`src/rtl/program_loader.sv`:
```
// Instruction encoder and program-memory loader: packs decoded field sets into 16-bit
// instruction words and writes them to consecutive addresses starting at 0.
module program_loader #(
  parameter int unsigned ADDR_W = 8
) (
  input  logic              clk,
  input  logic              rst_n,
  input  logic              start,
  input  logic              in_valid,
  output logic              in_ready,
  input  logic              is_const,
  input  logic [14:0]       constant,
  input  logic [1:0]        dest,
  input  logic              op1,
  input  logic [1:0]        op2,
  input  logic [3:0]        opCode,
  input  logic              jmpIfZ,
  input  logic              last,
  output logic              mem_we,
  output logic [ADDR_W-1:0] mem_addr,
  output logic [15:0]       mem_wdata,
  output logic [ADDR_W:0]   count,
  output logic              busy,
  output logic              done,
  output logic              overflow
);

  typedef enum logic [1:0] {StIdle, StLoad, StDone, StErr} state_e;

  state_e            state;
  logic [ADDR_W-1:0] ptr;
  logic [15:0]       word;
  logic              accept;

  assign in_ready = (state == StLoad);
  assign busy     = (state == StLoad);
  assign accept   = in_valid && in_ready;

  always_comb begin
    word = 16'h0000;
    if (is_const) begin
      word = {1'b1, constant};
    end else begin
      word = {1'b0, dest, op1, op2, opCode, jmpIfZ, 5'b00000};
    end
  end

  always_ff @(posedge clk or negedge rst_n) begin
    if (!rst_n) begin
      state     <= StIdle;
      ptr       <= '0;
      count     <= '0;
      mem_we    <= 1'b0;
      mem_addr  <= '0;
      mem_wdata <= 16'h0000;
      done      <= 1'b0;
      overflow  <= 1'b0;
    end else begin
      mem_we <= 1'b0;
      case (state)
        StLoad: begin
          if (accept) begin
            mem_we    <= 1'b1;
            mem_addr  <= ptr;
            mem_wdata <= word;
            ptr       <= ptr + 1'b1;
            count     <= count + 1'b1;
            // last wins over a simultaneous fill of the final address
            if (last) begin
              state <= StDone;
              done  <= 1'b1;
            end else if (&ptr) begin
              state    <= StErr;
              overflow <= 1'b1;
            end
          end
        end
        default: begin
          if (start) begin
            state    <= StLoad;
            ptr      <= '0;
            count    <= '0;
            done     <= 1'b0;
            overflow <= 1'b0;
          end
        end
      endcase
    end
  end

endmodule

```
`config.mk`:
```
export PLATFORM = asap7
export DESIGN_NAME = program_loader
export DESIGN_NICKNAME = d
export VERILOG_FILES = /design/src/rtl/program_loader.sv
export SDC_FILE = /design/constraint.sdc
export NUM_CORES = 1
export LEC_CHECK = 0
export ABC_AREA = 1
export BUFFER_PORTS_ARGS = -buffer_cell BUFx4_ASAP7_75t_R
export CAP_MARGIN = 40
export CORE_MARGIN = 3
export CORE_UTILIZATION = 35
export CORNER = WC
export DETAILED_ROUTE_END_ITERATION = 10
export MAX_ROUTING_LAYER = M5
export PLACE_DENSITY = 0.67
export SYNTH_ARGS = -nofsm -noshare
export SYNTH_HDL_FRONTEND = slang
export SYNTH_SLANG_ARGS = --single-unit
```
`constraint.sdc`:
```
# times in ps, capacitances in fF
create_clock -name clk -period 460 [get_ports clk]
set_input_delay 46 -clock clk [delete_from_list [all_inputs] [get_ports clk]]
set_output_delay 46 -clock clk [all_outputs]
set_load 2 [all_outputs]
```
# --- After elaboration in Yosys (flattened, before gate mapping) ---
# Cells that the tools add are included.
totals:
  in_bits: 31
  ff_bits: 46
  output_inout_bits: 38
  wordCells: 46
op_classes:
  muxes: 22
  eq_ne: 6
  addsub: 2
  n_reduce_logical: 8
op_table:
  columns: ["cell", "count"]
  rows:
  - ["9-bit two-way mux", 3]
  - ["8-bit two-way mux", 3]
  - ["16-bit two-way mux", 1]
  - ["1-bit two-way mux", 10]
  - ["2-bit two-way mux", 5]
  - ["9-bit by 1-bit adder with 9-bit output, second input constant", 1]
  - ["8-bit by 1-bit adder with 8-bit output, second input constant", 1]
  - ["8-bit AND reduction", 1]
  - ["2-bit by 1-bit != test with 1-bit output, second input constant", 3]
  - ["3-bit AND reduction", 2]
  - ["2-bit AND reduction", 2]
  - ["4-bit AND reduction", 1]
  - ["3-bit by 1-bit != test with 1-bit output, second input constant", 1]
  - ["2-bit by 1-bit == test with 1-bit output, second input constant", 1]
  - ["2-bit != test, second input constant", 1]
  - ["2-bit nonzero test", 1]
  - ["1-bit logical AND", 1]

# --- Logic depth before layout (Yosys ltp) ---
# Gate-level depths: netlist of run 1.
depth:
  depth_word: 5
  mapped_depth: 8
  mapped_depth_nobuf: 7

# --- Least setup slack after synthesis of run 1 ---
# OpenSTA, ideal clock, no wires.
synth_timing:
  path_kind: "flip-flop to flip-flop"
  start: "register state[1]"
  end: "register overflow"
  slack_ps: 87.6
  path_buffers: 1
  stages_incl_launch_ff: 9
  t_arrival_ps: 335.8
  period_less_slack_ps: 372.4
  required_time_ps: 423.5
  cell_sequence: "DFFASRHQNx1 -> INVx2 -> NOR2x2 -> NAND2x2 -> BUFx12f -> AOI21x1 -> INVx1 -> OAI21x1 -> NAND2x1"
synth_between:
  elab_chain_cells: 4
  word_cells_on_any_way: 8
  classes_between: "eq/ne (4); mux (1); reduce/logical (3)"
synth_lines:
  columns: ["item", "line_no", "source"]
  rows:
  - ["start, declared", "30", "state_e state;"]
  - ["start signal, assigned", "50", "state <= StIdle;"]
  - ["start signal, assigned", "70", "state <= StDone;"]
  - ["start signal, assigned", "73", "state <= StErr;"]
  - ["2-bit by 1-bit == test with 1-bit output *", null, null]
  - ["net busy", "23", "output logic busy,"]
  - ["1-bit logical AND", "37", "assign accept = in_valid && in_ready;"]
  - ["2-bit by 1-bit != test with 1-bit output (no source line)", null, null]
  - ["4-bit AND reduction (no source line)", null, null]
  - ["end signal, assigned", "57", "overflow <= 1'b0;"]
  - ["end signal, assigned", "74", "overflow <= 1'b1;"]
  - ["end signal, assigned", "84", "overflow <= 1'b0;"]
  - ["end, declared", "25", "output logic overflow"]
# The timed path passes the listed nets; every way through them passes the cells marked *.
# A chain may end at the register's enable or synchronous reset.

# --- Worst setup path after layout of run 1 ---
layout_timing:
  start: "register state[1]"
  end: "output port busy"
layout_between:
  elab_chain_cells: 1
layout_lines:
  columns: ["item", "line_no", "source"]
  rows:
  - ["2-bit by 1-bit == test with 1-bit output", "36", "assign busy = (state == StLoad);"]
  - ["end, declared", "23", null]
# Every way passes these cells.

==> impl_metrics.prom, run 1 <==
# TYPE chip_impl_metric gauge
chip_impl_info{name="run_status",value="finished with violations"} 1
chip_impl_info{name="violations",value="hold timing"} 1
chip_impl_metric{name="io_pins",unit=""} 69
chip_impl_metric{name="cts.clk_slew.worst_paths",unit="ps"} 67
chip_impl_info{name="crit-reg2reg-launch",value="state[1]"} 1
chip_impl_metric{name="synthCells",unit=""} 262
chip_impl_metric{name="design_power_total",unit="W"} 0.000357
chip_impl_metric{name="final_nets",unit=""} 414
chip_impl_metric{name="power.density",unit="nW/µm²"} 7520
chip_impl_metric{name="antennaDiodeCount",unit=""} 0
chip_impl_metric{name="netlist_area",unit="µm²"} 35.8
chip_impl_metric{name="worst-endpoint-arrival",unit="ps"} 381
chip_impl_metric{name="timing.final.crit_share",unit="%"} 92.7
chip_impl_metric{name="fp.dieW",unit="µm"} 16.1
chip_impl_metric{name="routed_wire_length_per_instance",unit="µm"} 1.68
chip_impl_metric{name="drc",unit=""} 0
chip_impl_metric{name="post_drt_via_cell_ratio",unit=""} 5.33
chip_impl_metric{name="clock_path_buffers",unit=""} 2
chip_impl_metric{name="effective_utilization_at_floorplan",unit="%"} 36.7
chip_impl_metric{name="dp_hpwl",unit="µm"} 642
chip_impl_metric{name="largest_net_degree_at_the_start_of_global_routing",unit=""} 47
chip_impl_metric{name="globalRouteOverflowTotal",unit=""} 0
chip_impl_metric{name="post-route-min-period",unit="ps"} 427
chip_impl_metric{name="fillerInstances",unit=""} 548
chip_impl_metric{name="cts_inserted_buffers",unit=""} 5
chip_impl_metric{name="ff_latch_area",unit="µm²"} 17.4
chip_impl_info{name="setup_crit_end_kind",value="output port"} 1
chip_impl_metric{name="worst_r2r_setup_slack",unit="ps"} 39
chip_impl_metric{name="grt_pass1_vias",unit=""} 2401
chip_impl_metric{name="power.static_leakage",unit="nW"} 505
chip_impl_metric{name="synthToLayoutAreaGrowth",unit="%"} 32.6
chip_impl_metric{name="die_height",unit="µm"} 16.1
chip_impl_metric{name="area_occupied_by_multi_input_gates",unit="µm²"} 15.0
chip_impl_info{name="reg2reg_to",value="mem_wdata[1]"} 1
chip_impl_metric{name="drt-pass1-iter-count",unit=""} 4
chip_impl_metric{name="drive_gt1_share",unit="%"} 31.3
chip_impl_metric{name="core",unit="µm²"} 97.6
chip_impl_metric{name="peakVddDrop",unit="µV"} 3200
chip_impl_metric{name="postSynthAreaPerCell",unit="µm²"} 0.137
chip_impl_info{name="critPathKind",value="flop to output port"} 1
chip_impl_info{name="cts_root_buffer",value="BUFx2_ASAP7_75t_R"} 1
chip_impl_metric{name="synth.yosys.seq_area_share",unit="%"} 48.7
chip_impl_metric{name="std_cell_rows",unit=""} 36
chip_impl_metric{name="clock-sinks",unit=""} 46
chip_impl_metric{name="clock_tree_skew_after_final_layout",unit="ps"} 9.01
chip_impl_metric{name="drt-total-wl",unit="µm"} 766
chip_impl_metric{name="die_area",unit="µm²"} 260
chip_impl_metric{name="clock.fmax",unit="MHz"} 2340
chip_impl_metric{name="post_route_ant_nets",unit=""} 0
chip_impl_metric{name="worst_case_reg_to_reg_path_depth",unit=""} 6
chip_impl_metric{name="tightest_slew",unit="ps"} 170
chip_impl_metric{name="ys_warn_count",unit=""} 1
chip_impl_metric{name="timing.final.max_slew_violations",unit=""} 0
chip_impl_metric{name="synth.lib_cells_used.distinct",unit=""} 23
chip_impl_info{name="cts_tree",value="done"} 1
chip_impl_metric{name="ys_ff_latch",unit=""} 46
chip_impl_metric{name="report.final.setup_viol",unit=""} 0
chip_impl_metric{name="ctsHtreeMaxLevel",unit=""} 2
chip_impl_metric{name="initialDrtViolationCount",unit=""} 64
chip_impl_metric{name="worst_hold_slack",unit="ps"} -0.195
chip_impl_metric{name="grt_usage",unit="%"} 4.77
chip_impl_metric{name="timing.max_cap.violations",unit=""} 0
chip_impl_metric{name="worst_skew_pair_latency",unit="ps"} 84
chip_impl_info{name="rsz0062_at_grt",value="false"} 1
chip_impl_metric{name="resized_cells_post_cts",unit=""} 0
chip_impl_metric{name="critical_path_required",unit="ps"} 414
chip_impl_metric{name="via_count",unit=""} 2431
chip_impl_info{name="min-delay-path-class",value="input port to asynchronous set/reset pin"} 1
chip_impl_metric{name="placement.io_buffers",unit=""} 68
chip_impl_metric{name="timing.critical_path.fanout_max",unit=""} 7
chip_impl_metric{name="fin_tns_setup",unit="ps"} 0
chip_impl_info{name="startpoint_type",value="flop"} 1
chip_impl_metric{name="globalplace.congestion",unit=""} 0.553
chip_impl_metric{name="grt_first_pass_wirelength",unit="µm"} 1240
chip_impl_metric{name="relSlewSlack",unit="%"} 46.9
chip_impl_metric{name="report.final.hold_viol_count",unit=""} 1
## through the flow
| step | hold WS [ps] | worst slack [ps] | util (%) | cells | cell area (µm²) |
|---|---|---|---|---|---|
| 6_report | -0.195 | 33.4 | 48.6 | 456 | 47.5 |
| 2_1_floorplan | 17.8 | 87.6 | - | 307 | 37.8 |
| 3_5_place_dp | 88.5 | 49.8 | 47.4 | 442 | 46.3 |
| 3_3_place_gp | 87.8 | 57.9 | 47.4 | 442 | 46.3 |
| 4_1_cts | 2.23 | 29.7 | 48.6 | 456 | 47.5 |
| 5_1_grt | 0.504 | 12.0 | 48.6 | 456 | 47.5 |
## worst max path at each step
| stage | start | endpoint | cells past startpoint |
|---|---|---|---|
| finish | state[1] | busy | 4 |
| global placement | state[1] | mem_wdata[1] | 6 |
| detailed placement | state[1] | mem_wdata[2] | 6 |
| global route | state[1] | in_ready | 4 |
| floorplan | state[1] | overflow | 8 |
| CTS | state[1] | in_ready | 4 |
## power breakdown
group,switching [W],internal [W]
clock network,0.0000311,0.0000182
logic,0.0000910,0.0000875
registers,0.0000180,0.000111
total,0.000140,0.000216
## synthesized netlist by cell type
cell type / count / area, µm²
AO22x2_ASAP7_75t_R: 5 / 0.729
INVx2_ASAP7_75t_R: 2 / 0.117
OAI22x1_ASAP7_75t_R: 1 / 0.146
INVx1_ASAP7_75t_R: 51 / 2.23
DFFASRHQNx1_ASAP7_75t_R: 46 / 17.4
AND2x2_ASAP7_75t_R: 15 / 1.31
XOR2x2_ASAP7_75t_R: 2 / 0.321
OA21x2_ASAP7_75t_R: 3 / 0.306
NOR2x2_ASAP7_75t_R: 5 / 0.729
NOR2x1_ASAP7_75t_R: 36 / 3.15
BUFx3_ASAP7_75t_R: 3 / 0.262
NAND2x1_ASAP7_75t_R: 17 / 1.49
NOR3x1_ASAP7_75t_R: 1 / 0.160
AOI21x1_ASAP7_75t_R: 12 / 1.40
NAND3x1_ASAP7_75t_R: 1 / 0.160
BUFx12f_ASAP7_75t_R: 1 / 0.262
OAI21x1_ASAP7_75t_R: 10 / 1.17
AND3x1_ASAP7_75t_R: 4 / 0.350
NAND2x2_ASAP7_75t_R: 1 / 0.146
AO21x1_ASAP7_75t_R: 38 / 3.32
AO22x1_ASAP7_75t_R: 1 / 0.131
TIEHIx1_ASAP7_75t_R: 1 / 0.0437
BUFx2_ASAP7_75t_R: 6 / 0.437
## placed cells by master, fill, tap and decap left out, types with 2 or more instances in the layout
cell type | Yosys | layout
AND3x1_ASAP7_75t_R | 4 | 4
INVx2_ASAP7_75t_R | 2 | 2
AND2x2_ASAP7_75t_R | 15 | 15
TIEHIx1_ASAP7_75t_R | 1 | 46
NAND2x1_ASAP7_75t_R | 17 | 17
INVx1_ASAP7_75t_R | 51 | 51
OA21x2_ASAP7_75t_R | 3 | 3
BUFx2_ASAP7_75t_R | 6 | 14
NOR2x1_ASAP7_75t_R | 36 | 36
XOR2x2_ASAP7_75t_R | 2 | 2
AO22x2_ASAP7_75t_R | 5 | 5
BUFx4_ASAP7_75t_R | 0 | 68
DFFASRHQNx1_ASAP7_75t_R | 46 | 46
OAI21x1_ASAP7_75t_R | 10 | 10
NOR2x2_ASAP7_75t_R | 5 | 5
AO21x1_ASAP7_75t_R | 38 | 38
AOI21x1_ASAP7_75t_R | 12 | 12
## final cells by class
type                    count  share of cell area, %
clock inverters             2                  0.399
inverters                  53                   4.94
repair buffers             79                   16.4
well taps                  72                   4.42
flip-flops and latches     46                   36.7
multi-input cells         152                   31.6
tie cells                  46                   4.24
clock buffers               6                   1.20
## per-layer routing
layer	routed length, µm	GRT usage, %	vias up
M1	-	-	1000
M2	265	7.02	1267
M3	355	6.98	118
M4	84	2.14	46
M5	61	1.90	0
M6	0	-	0
M7	0	-	-
## logic make-up (layout without fill, tap and decap cells)
kind of cell    count (synthesis)  after routing  synth area share, %
simple gates                   80             80                 20.9
xor+xnor                        2              2                0.896
flops                          46             46                 48.7
buf+inv                        63            140                 9.24
compound gates                 70             70                 20.1
other cells                     1             46                0.122
## what timing repair did
action	CTS	global route
hold endpoints to repair	51	0
setup buffers	0	0
endpoints found under the setup margin	0	0
hold buffers	6	0
## critical path: stages (launching register included)
cell and delay, ps:
DFFASRHQNx1_ASAP7_75t_R 132, INVx2_ASAP7_75t_R 28, NOR2x2_ASAP7_75t_R 28, BUFx2_ASAP7_75t_R 55, BUFx4_ASAP7_75t_R 52
## flip-flops by register name, summed over array words and instances (netlist names)
| register | cells |
|---|---|
| mem_we | 1 |
| mem_addr | 8 |
| state | 2 |
| count | 9 |
| done | 1 |
| ptr | 8 |
| overflow | 1 |
| mem_wdata | 16 |
Power figures use the tool's default switching activity.
==> run 2, diff against run 1 <==
Settings changed: CORE_ASPECT_RATIO set to 0.9, GPL_TIMING_DRIVEN set to 1, HOLD_SLACK_MARGIN set to 6.0.
==> run 2 against run 1 <==
Against the previous run:
- critical path depth increased by 2
- critical path type is now flop to flop
- cell count is 0.66% higher
- the flow now finishes without violations
- utilization is 0.67 points higher
- sequential power barely moved
- critical endpoint is now mem_wdata[4]
==> impl_metrics.prom, run 2 (synthesized netlist as in run 1, its figures left out) <==
# TYPE chip_impl_metric gauge
chip_impl_info{name="run_status",value="finished, final reports clean"} 1
chip_impl_metric{name="clock_path_buffers",unit=""} 2
chip_impl_metric{name="clock_power_share",unit="%"} 14.0
chip_impl_metric{name="initialDrtViolationCount",unit=""} 43
chip_impl_info{name="launching_element_of_the_worst_setup_path",value="state[1]"} 1
chip_impl_info{name="mostFrequentLayoutCell",value="BUFx4_ASAP7_75t_R"} 1
chip_impl_metric{name="worst-endpoint-arrival",unit="ps"} 522
chip_impl_info{name="worstHoldStart",value="dest[0]"} 1
chip_impl_metric{name="largest_net_degree_at_the_start_of_global_routing",unit=""} 41
chip_impl_metric{name="net_switching_power_of_the_design",unit="W"} 0.000142
chip_impl_metric{name="cts.clk_slew.worst_paths",unit="ps"} 72
chip_impl_metric{name="postCtsSetupRepairBufs",unit=""} 0
chip_impl_metric{name="fin_tns_setup",unit="ps"} 0
chip_impl_metric{name="worst_skew_pair_latency",unit="ps"} 86
chip_impl_metric{name="worst_r2r_setup_slack",unit="ps"} 26
chip_impl_metric{name="power.density",unit="nW/µm²"} 7490
chip_impl_metric{name="critical_path_required",unit="ps"} 548
chip_impl_metric{name="final_nets",unit=""} 421
chip_impl_metric{name="report.final.setup_viol",unit=""} 0
chip_impl_metric{name="relSlewSlack",unit="%"} 51.9
chip_impl_metric{name="timing.final.max_slew_violations",unit=""} 0
chip_impl_metric{name="post-route-min-period",unit="ps"} 434
chip_impl_metric{name="synthToLayoutAreaGrowth",unit="%"} 33.8
chip_impl_metric{name="clock-sinks",unit=""} 46
chip_impl_metric{name="die_area",unit="µm²"} 260
chip_impl_metric{name="share_comb_of_total_power",unit="%"} 50.1
chip_impl_metric{name="fp.dieW",unit="µm"} 16.7
chip_impl_metric{name="layout.cells.non_filler",unit=""} 459
chip_impl_metric{name="drc",unit=""} 0
chip_impl_metric{name="report.final.hold_viol_count",unit=""} 0
chip_impl_info{name="registers_with_the_highest_flip_flop_counts",value="mem_wdata x16, count x9"} 1
chip_impl_metric{name="core",unit="µm²"} 97.2
chip_impl_info{name="startpoint_type",value="flop"} 1
chip_impl_metric{name="drt-total-wl",unit="µm"} 807
chip_impl_metric{name="seq_power_share",unit="%"} 35.9
chip_impl_info{name="setup_crit_end_kind",value="flop"} 1
chip_impl_metric{name="timing.max_cap.violations",unit=""} 0
chip_impl_metric{name="drive_gt1_share",unit="%"} 32.5
chip_impl_info{name="cts_root_buffer",value="BUFx2_ASAP7_75t_R"} 1
chip_impl_metric{name="drt-pass1-iter-count",unit=""} 4
chip_impl_info{name="regMostFlops",value="mem_wdata"} 1
chip_impl_info{name="min-delay-path-class",value="input port to flop"} 1
chip_impl_metric{name="std_cell_rows",unit=""} 34
chip_impl_metric{name="worst_hold_slack",unit="ps"} 13.0
chip_impl_metric{name="via_count",unit=""} 2494
chip_impl_metric{name="largest_register_ff_count",unit=""} 16
chip_impl_metric{name="post_route_ant_nets",unit=""} 0
chip_impl_metric{name="ctsHtreeMaxLevel",unit=""} 2
chip_impl_metric{name="io_pins",unit=""} 69
chip_impl_metric{name="peakVddDrop",unit="µV"} 3380
chip_impl_metric{name="die_height",unit="µm"} 15.6
chip_impl_metric{name="effective_utilization_at_floorplan",unit="%"} 36.9
chip_impl_metric{name="globalRouteOverflowTotal",unit=""} 0
chip_impl_metric{name="routed_wire_length_per_instance",unit="µm"} 1.76
chip_impl_metric{name="numPlacedInstances",unit=""} 437
chip_impl_metric{name="power.static_leakage",unit="nW"} 513
chip_impl_metric{name="timing.final.crit_share",unit="%"} 94.3
chip_impl_info{name="critPathKind",value="flop to flop"} 1
chip_impl_metric{name="power.switching_fraction",unit="%"} 39.5
chip_impl_metric{name="tightest_slew",unit="ps"} 154
chip_impl_metric{name="clock.fmax",unit="MHz"} 2310
chip_impl_info{name="rsz0062_at_grt",value="false"} 1
chip_impl_metric{name="timing.critical_path.fanout_max",unit=""} 24
chip_impl_metric{name="globalplace.congestion",unit=""} 0.547
chip_impl_metric{name="placement.io_buffers",unit=""} 68
chip_impl_metric{name="grt_pass1_vias",unit=""} 2403
chip_impl_metric{name="antennaDiodeCount",unit=""} 0
chip_impl_metric{name="grt_first_pass_wirelength",unit="µm"} 1260
chip_impl_info{name="most-common-layout-cells",value="68 x BUFx4_ASAP7_75t_R, 51 x INVx1_ASAP7_75t_R, 46 x DFFASRHQNx1_ASAP7_75t_R, 46 x TIEHIx1_ASAP7_75t_R, 38 x AO21x1_ASAP7_75t_R"} 1
chip_impl_metric{name="dp_hpwl",unit="µm"} 641
chip_impl_metric{name="post_drt_via_cell_ratio",unit=""} 5.43
chip_impl_info{name="crit-reg2reg-launch",value="state[1]"} 1
chip_impl_metric{name="grt_usage",unit="%"} 4.89
chip_impl_metric{name="cts_inserted_buffers",unit=""} 5
chip_impl_metric{name="clock_tree_skew_after_final_layout",unit="ps"} 9.94
chip_impl_metric{name="cell_internal_pwr",unit="W"} 0.000216
chip_impl_info{name="cts_tree",value="done"} 1
-- run 2: changes by cell type in the layout (fill, tap and decap cells not counted), sizes merged --
cell and delta:
BUF +7
-- run 2: path summary, 6_finish.rpt --
check | to | depth (start not counted)
max | mem_wdata[4] | 6
min | mem_wdata[13] | 3
max reg2reg | mem_wdata[4] | 6
min reg2reg | mem_addr[0] | 1
max in group asynchronous | mem_wdata[14] | 4
min in group asynchronous | mem_wdata[9] | 3
-- run 2: area by class of cell --
class | instances | area, µm²
fillers | 518 | 49.3
flip-flops and latches | 46 | 17.4
multi-input cells | 152 | 15.0
repair buffers | 86 | 8.34
inverters | 53 | 2.35
tie cells | 46 | 2.01
well taps | 68 | 1.98
clock buffers | 6 | 0.569
clock inverters | 2 | 0.190
-- run 2: worst max-delay path, cell delays in order, from the launching register on --
cell                     delay, ps
DFFASRHQNx1_ASAP7_75t_R        132
INVx2_ASAP7_75t_R               28
NOR2x2_ASAP7_75t_R              43
NAND2x2_ASAP7_75t_R             64
BUFx6f_ASAP7_75t_R              60
NOR2x1_ASAP7_75t_R              45
AO22x2_ASAP7_75t_R              56
-- run 2: repair_timing --
action / 4_1_cts / 5_1_grt
hold endpoints to repair: 52 / 5
gates resized for setup: 0 / 0
hold buffers: 9 / 5
-- run 2: power by group through the flow --
stage / clock network, W / logic, W / registers, W
after CTS: 0.0000508 / 0.000184 / 0.000129
after global placement: 0 / 0.000181 / 0.000131
final: 0.0000502 / 0.000180 / 0.000129
after global routing: 0.0000537 / 0.000192 / 0.000130
after floorplan: 0 / 0.000123 / 0.000129
after detailed placement: 0 / 0.000182 / 0.000131
-- run 2: per-layer routing --
| layer | up-vias | routed length, µm | global-route usage [%] |
|---|---|---|---|
| M1 | 1014 | - | - |
| M4 | 47 | 75 | 1.91 |
| M7 | - | 0 | - |
| M3 | 118 | 357 | 6.60 |
| M5 | 0 | 74 | 2.44 |
| M2 | 1315 | 299 | 7.64 |
| M6 | 0 | 0 | - |
-- run 2: stage by stage --
stage	utilization [%]	instance area, µm²	total power [W]	setup WS (ps)
after global placement	47.5	46.1	0.000312	46.2
final	49.3	47.9	0.000359	26.3
after floorplan	-	37.8	0.000252	87.6
after CTS	48.9	47.5	0.000363	27.1
after detailed placement	47.5	46.1	0.000313	36.0
after global routing	49.3	47.9	0.000376	9.30
==> run 3, diff against run 2 <==
Settings changed: CTS_BUF_LIST set to BUFx4_ASAP7_75t_R.
==> run 3 against run 2 <==
Against the previous run:
- worst hold slack got worse by 4.2 ps
- largest power group unchanged
- global-route usage barely moved
- highest routed layer unchanged
- die area did not move
==> impl_metrics.prom, run 3 (synthesized netlist as in run 1, its figures left out) <==
# TYPE chip_impl_metric gauge
chip_impl_info{name="run_status",value="finished, final reports clean"} 1
chip_impl_metric{name="largest_register_ff_count",unit=""} 16
chip_impl_metric{name="worst_skew_pair_latency",unit="ps"} 85
chip_impl_info{name="critPathKind",value="flop to flop"} 1
chip_impl_metric{name="dp_hpwl",unit="µm"} 641
chip_impl_metric{name="timing.critical_path.slowest_cell_delay",unit="ps"} 125
chip_impl_metric{name="clock-sinks",unit=""} 46
chip_impl_metric{name="die_area",unit="µm²"} 260
chip_impl_metric{name="largest_net_degree_at_the_start_of_global_routing",unit=""} 47
chip_impl_metric{name="final_nets",unit=""} 413
chip_impl_metric{name="globalRouteOverflowTotal",unit=""} 0
chip_impl_metric{name="report.final.setup_viol",unit=""} 0
chip_impl_metric{name="routed_wire_length_per_instance",unit="µm"} 1.77
chip_impl_metric{name="power.density",unit="nW/µm²"} 7550
chip_impl_metric{name="power.switching_fraction",unit="%"} 39.5
chip_impl_metric{name="timing.final.crit_share",unit="%"} 93.7
chip_impl_metric{name="resized_cells_post_cts",unit=""} 0
chip_impl_metric{name="clock.fmax",unit="MHz"} 2320
chip_impl_info{name="cts_tree",value="done"} 1
chip_impl_info{name="mostFrequentLayoutCell",value="BUFx4_ASAP7_75t_R"} 1
chip_impl_metric{name="clock_path_buffers",unit=""} 2
chip_impl_metric{name="fillerInstances",unit=""} 517
chip_impl_info{name="critical-path-slowest-cell",value="DFFASRHQNx1_ASAP7_75t_R"} 1
chip_impl_metric{name="share_comb_of_total_power",unit="%"} 50.1
chip_impl_metric{name="cell_internal_pwr",unit="W"} 0.000215
chip_impl_metric{name="post_route_ant_nets",unit=""} 0
chip_impl_metric{name="drt-total-wl",unit="µm"} 797
chip_impl_metric{name="via_count",unit=""} 2463
chip_impl_metric{name="tightest_slew",unit="ps"} 173
chip_impl_metric{name="drive_gt1_share",unit="%"} 31.1
chip_impl_metric{name="io_pins",unit=""} 69
chip_impl_metric{name="synthToLayoutAreaGrowth",unit="%"} 32.1
chip_impl_info{name="most-common-layout-cells",value="73 x BUFx4_ASAP7_75t_R, 51 x INVx1_ASAP7_75t_R, 46 x DFFASRHQNx1_ASAP7_75t_R, 46 x TIEHIx1_ASAP7_75t_R, 38 x AO21x1_ASAP7_75t_R"} 1
chip_impl_metric{name="clock_tree_skew_after_final_layout",unit="ps"} 6.86
chip_impl_info{name="regMostFlops",value="mem_wdata"} 1
chip_impl_info{name="setup_crit_end_kind",value="flop"} 1
chip_impl_metric{name="grt_pass1_vias",unit=""} 2410
chip_impl_metric{name="fin_tns_setup",unit="ps"} 0
chip_impl_metric{name="critical_path_required",unit="ps"} 541
chip_impl_metric{name="layout.cells.non_filler",unit=""} 451
chip_impl_info{name="min-delay-path-class",value="input port to asynchronous set/reset pin"} 1
chip_impl_metric{name="worst-endpoint-arrival",unit="ps"} 512
chip_impl_info{name="cts_root_buffer",value="BUFx4_ASAP7_75t_R"} 1
chip_impl_metric{name="drc",unit=""} 0
chip_impl_metric{name="placement.io_buffers",unit=""} 68
chip_impl_metric{name="timing.critical_path.fanout_max",unit=""} 24
chip_impl_metric{name="die_height",unit="µm"} 15.6
chip_impl_metric{name="cts.clk_slew.worst_paths",unit="ps"} 40
chip_impl_metric{name="initialDrtViolationCount",unit=""} 62
chip_impl_metric{name="net_switching_power_of_the_design",unit="W"} 0.000141
chip_impl_metric{name="design_power_total",unit="W"} 0.000357
chip_impl_info{name="startpoint_type",value="flop"} 1
chip_impl_metric{name="std_cell_rows",unit=""} 34
chip_impl_metric{name="fp.dieW",unit="µm"} 16.7
chip_impl_metric{name="seq_power_share",unit="%"} 36.0
chip_impl_info{name="rsz0062_at_grt",value="false"} 1
chip_impl_metric{name="report.final.hold_viol_count",unit=""} 0
chip_impl_metric{name="grt_first_pass_wirelength",unit="µm"} 1260
chip_impl_metric{name="antennaDiodeCount",unit=""} 0
chip_impl_metric{name="grt_usage",unit="%"} 4.89
chip_impl_metric{name="peakVddDrop",unit="µV"} 3470
chip_impl_metric{name="timing.max_cap.violations",unit=""} 0
chip_impl_metric{name="globalplace.congestion",unit=""} 0.547
chip_impl_metric{name="drt-pass1-iter-count",unit=""} 4
chip_impl_metric{name="effective_utilization_at_floorplan",unit="%"} 36.9
chip_impl_metric{name="numPlacedInstances",unit=""} 437
chip_impl_metric{name="buffers_and_inverters_on_the_worst_path",unit=""} 2
chip_impl_metric{name="cts_inserted_buffers",unit=""} 5
chip_impl_metric{name="timing.final.max_slew_violations",unit=""} 0
chip_impl_metric{name="ctsHtreeMaxLevel",unit=""} 2
chip_impl_info{name="path_cells",value="INVx2 -> NOR2x2 -> NAND2x2 -> BUFx6f -> NOR2x1 -> AO22x2"} 1
chip_impl_metric{name="clock_power_share",unit="%"} 13.9
chip_impl_metric{name="post-route-min-period",unit="ps"} 431
chip_impl_metric{name="power.static_leakage",unit="nW"} 505
chip_impl_metric{name="core",unit="µm²"} 97.2
chip_impl_metric{name="postLayoutCoreUtil",unit="%"} 48.7
chip_impl_info{name="crit_path_leading_delay_family",value="simple AND/OR/NAND/NOR gates"} 1
chip_impl_metric{name="relSlewSlack",unit="%"} 45.8
chip_impl_info{name="registers_with_the_highest_flip_flop_counts",value="mem_wdata x16, count x9"} 1
chip_impl_metric{name="post_drt_via_cell_ratio",unit=""} 5.46
run 3: changes by cell type in the layout (fill, tap and decap cells not counted), sizes merged:
| cell | previous run | this run |
|---|---|---|
| INV | 55 | 56 |
| BUF | 92 | 83 |
run 3: worst paths after layout:
path,startpoint,endpoint,slack (ps),depth (start not counted)
max in group asynchronous,rst_n,ptr[5],399,2
worst min register to register,mem_addr[0],mem_addr[0],86,1
min in group clk,last,state[0],16,4
worst min-delay path,rst_n,mem_wdata[14],9,2
worst max-delay path,state[1],mem_wdata[4],29,6
worst max register to register,state[1],mem_wdata[4],29,6
run 3: stage by stage:
| step | setup slack, ps | instance area [µm²] | hold WS (ps) |
|---|---|---|---|
| finish | 28.9 | 47.3 | 8.77 |
| global route | 12.5 | 47.3 | 11.0 |
| CTS | 31.1 | 47.3 | 12.2 |
| detailed placement | 36.0 | 46.1 | 88.1 |
| global placement | 46.2 | 46.1 | 88.2 |
| floorplan | 87.6 | 37.8 | 17.8 |
run 3: area by class of cell:
class	count	area (µm²)	area share [%]
multi-input combinational	152	15.0	31.7
inverter	53	2.35	4.96
clock inverter	3	0.248	0.524
tie	46	2.01	4.25
clock buffer	5	0.510	1.08
tap	68	1.98	4.19
timing repair buffer	78	7.76	16.4
sequential	46	17.4	36.9
run 3: routing by layer:
metal | wire (µm) | share of wire (%) | global-route usage (%)
M2 | 287 | 36 | 7.68
M3 | 351 | 44 | 6.52
M4 | 82 | 10 | 1.91
M6 | 0 | 0 | -
M5 | 75 | 9.4 | 2.51
M7 | 0 | 0 | -
run 3: power by group through the flow:
stage / Clock (W) / Sequential [W] / Combinational, W
after floorplan: 0 / 0.000129 / 0.000123
after global placement: 0 / 0.000131 / 0.000181
after detailed placement: 0 / 0.000131 / 0.000182
after CTS: 0.0000509 / 0.000129 / 0.000183
after global routing: 0.0000535 / 0.000130 / 0.000191
final: 0.0000497 / 0.000129 / 0.000179
run 3: repair_timing:
action | CTS | global route
hold buffers | 6 | 0
endpoints found under the hold margin | 51 | 0
setup buffers | 0 | 0
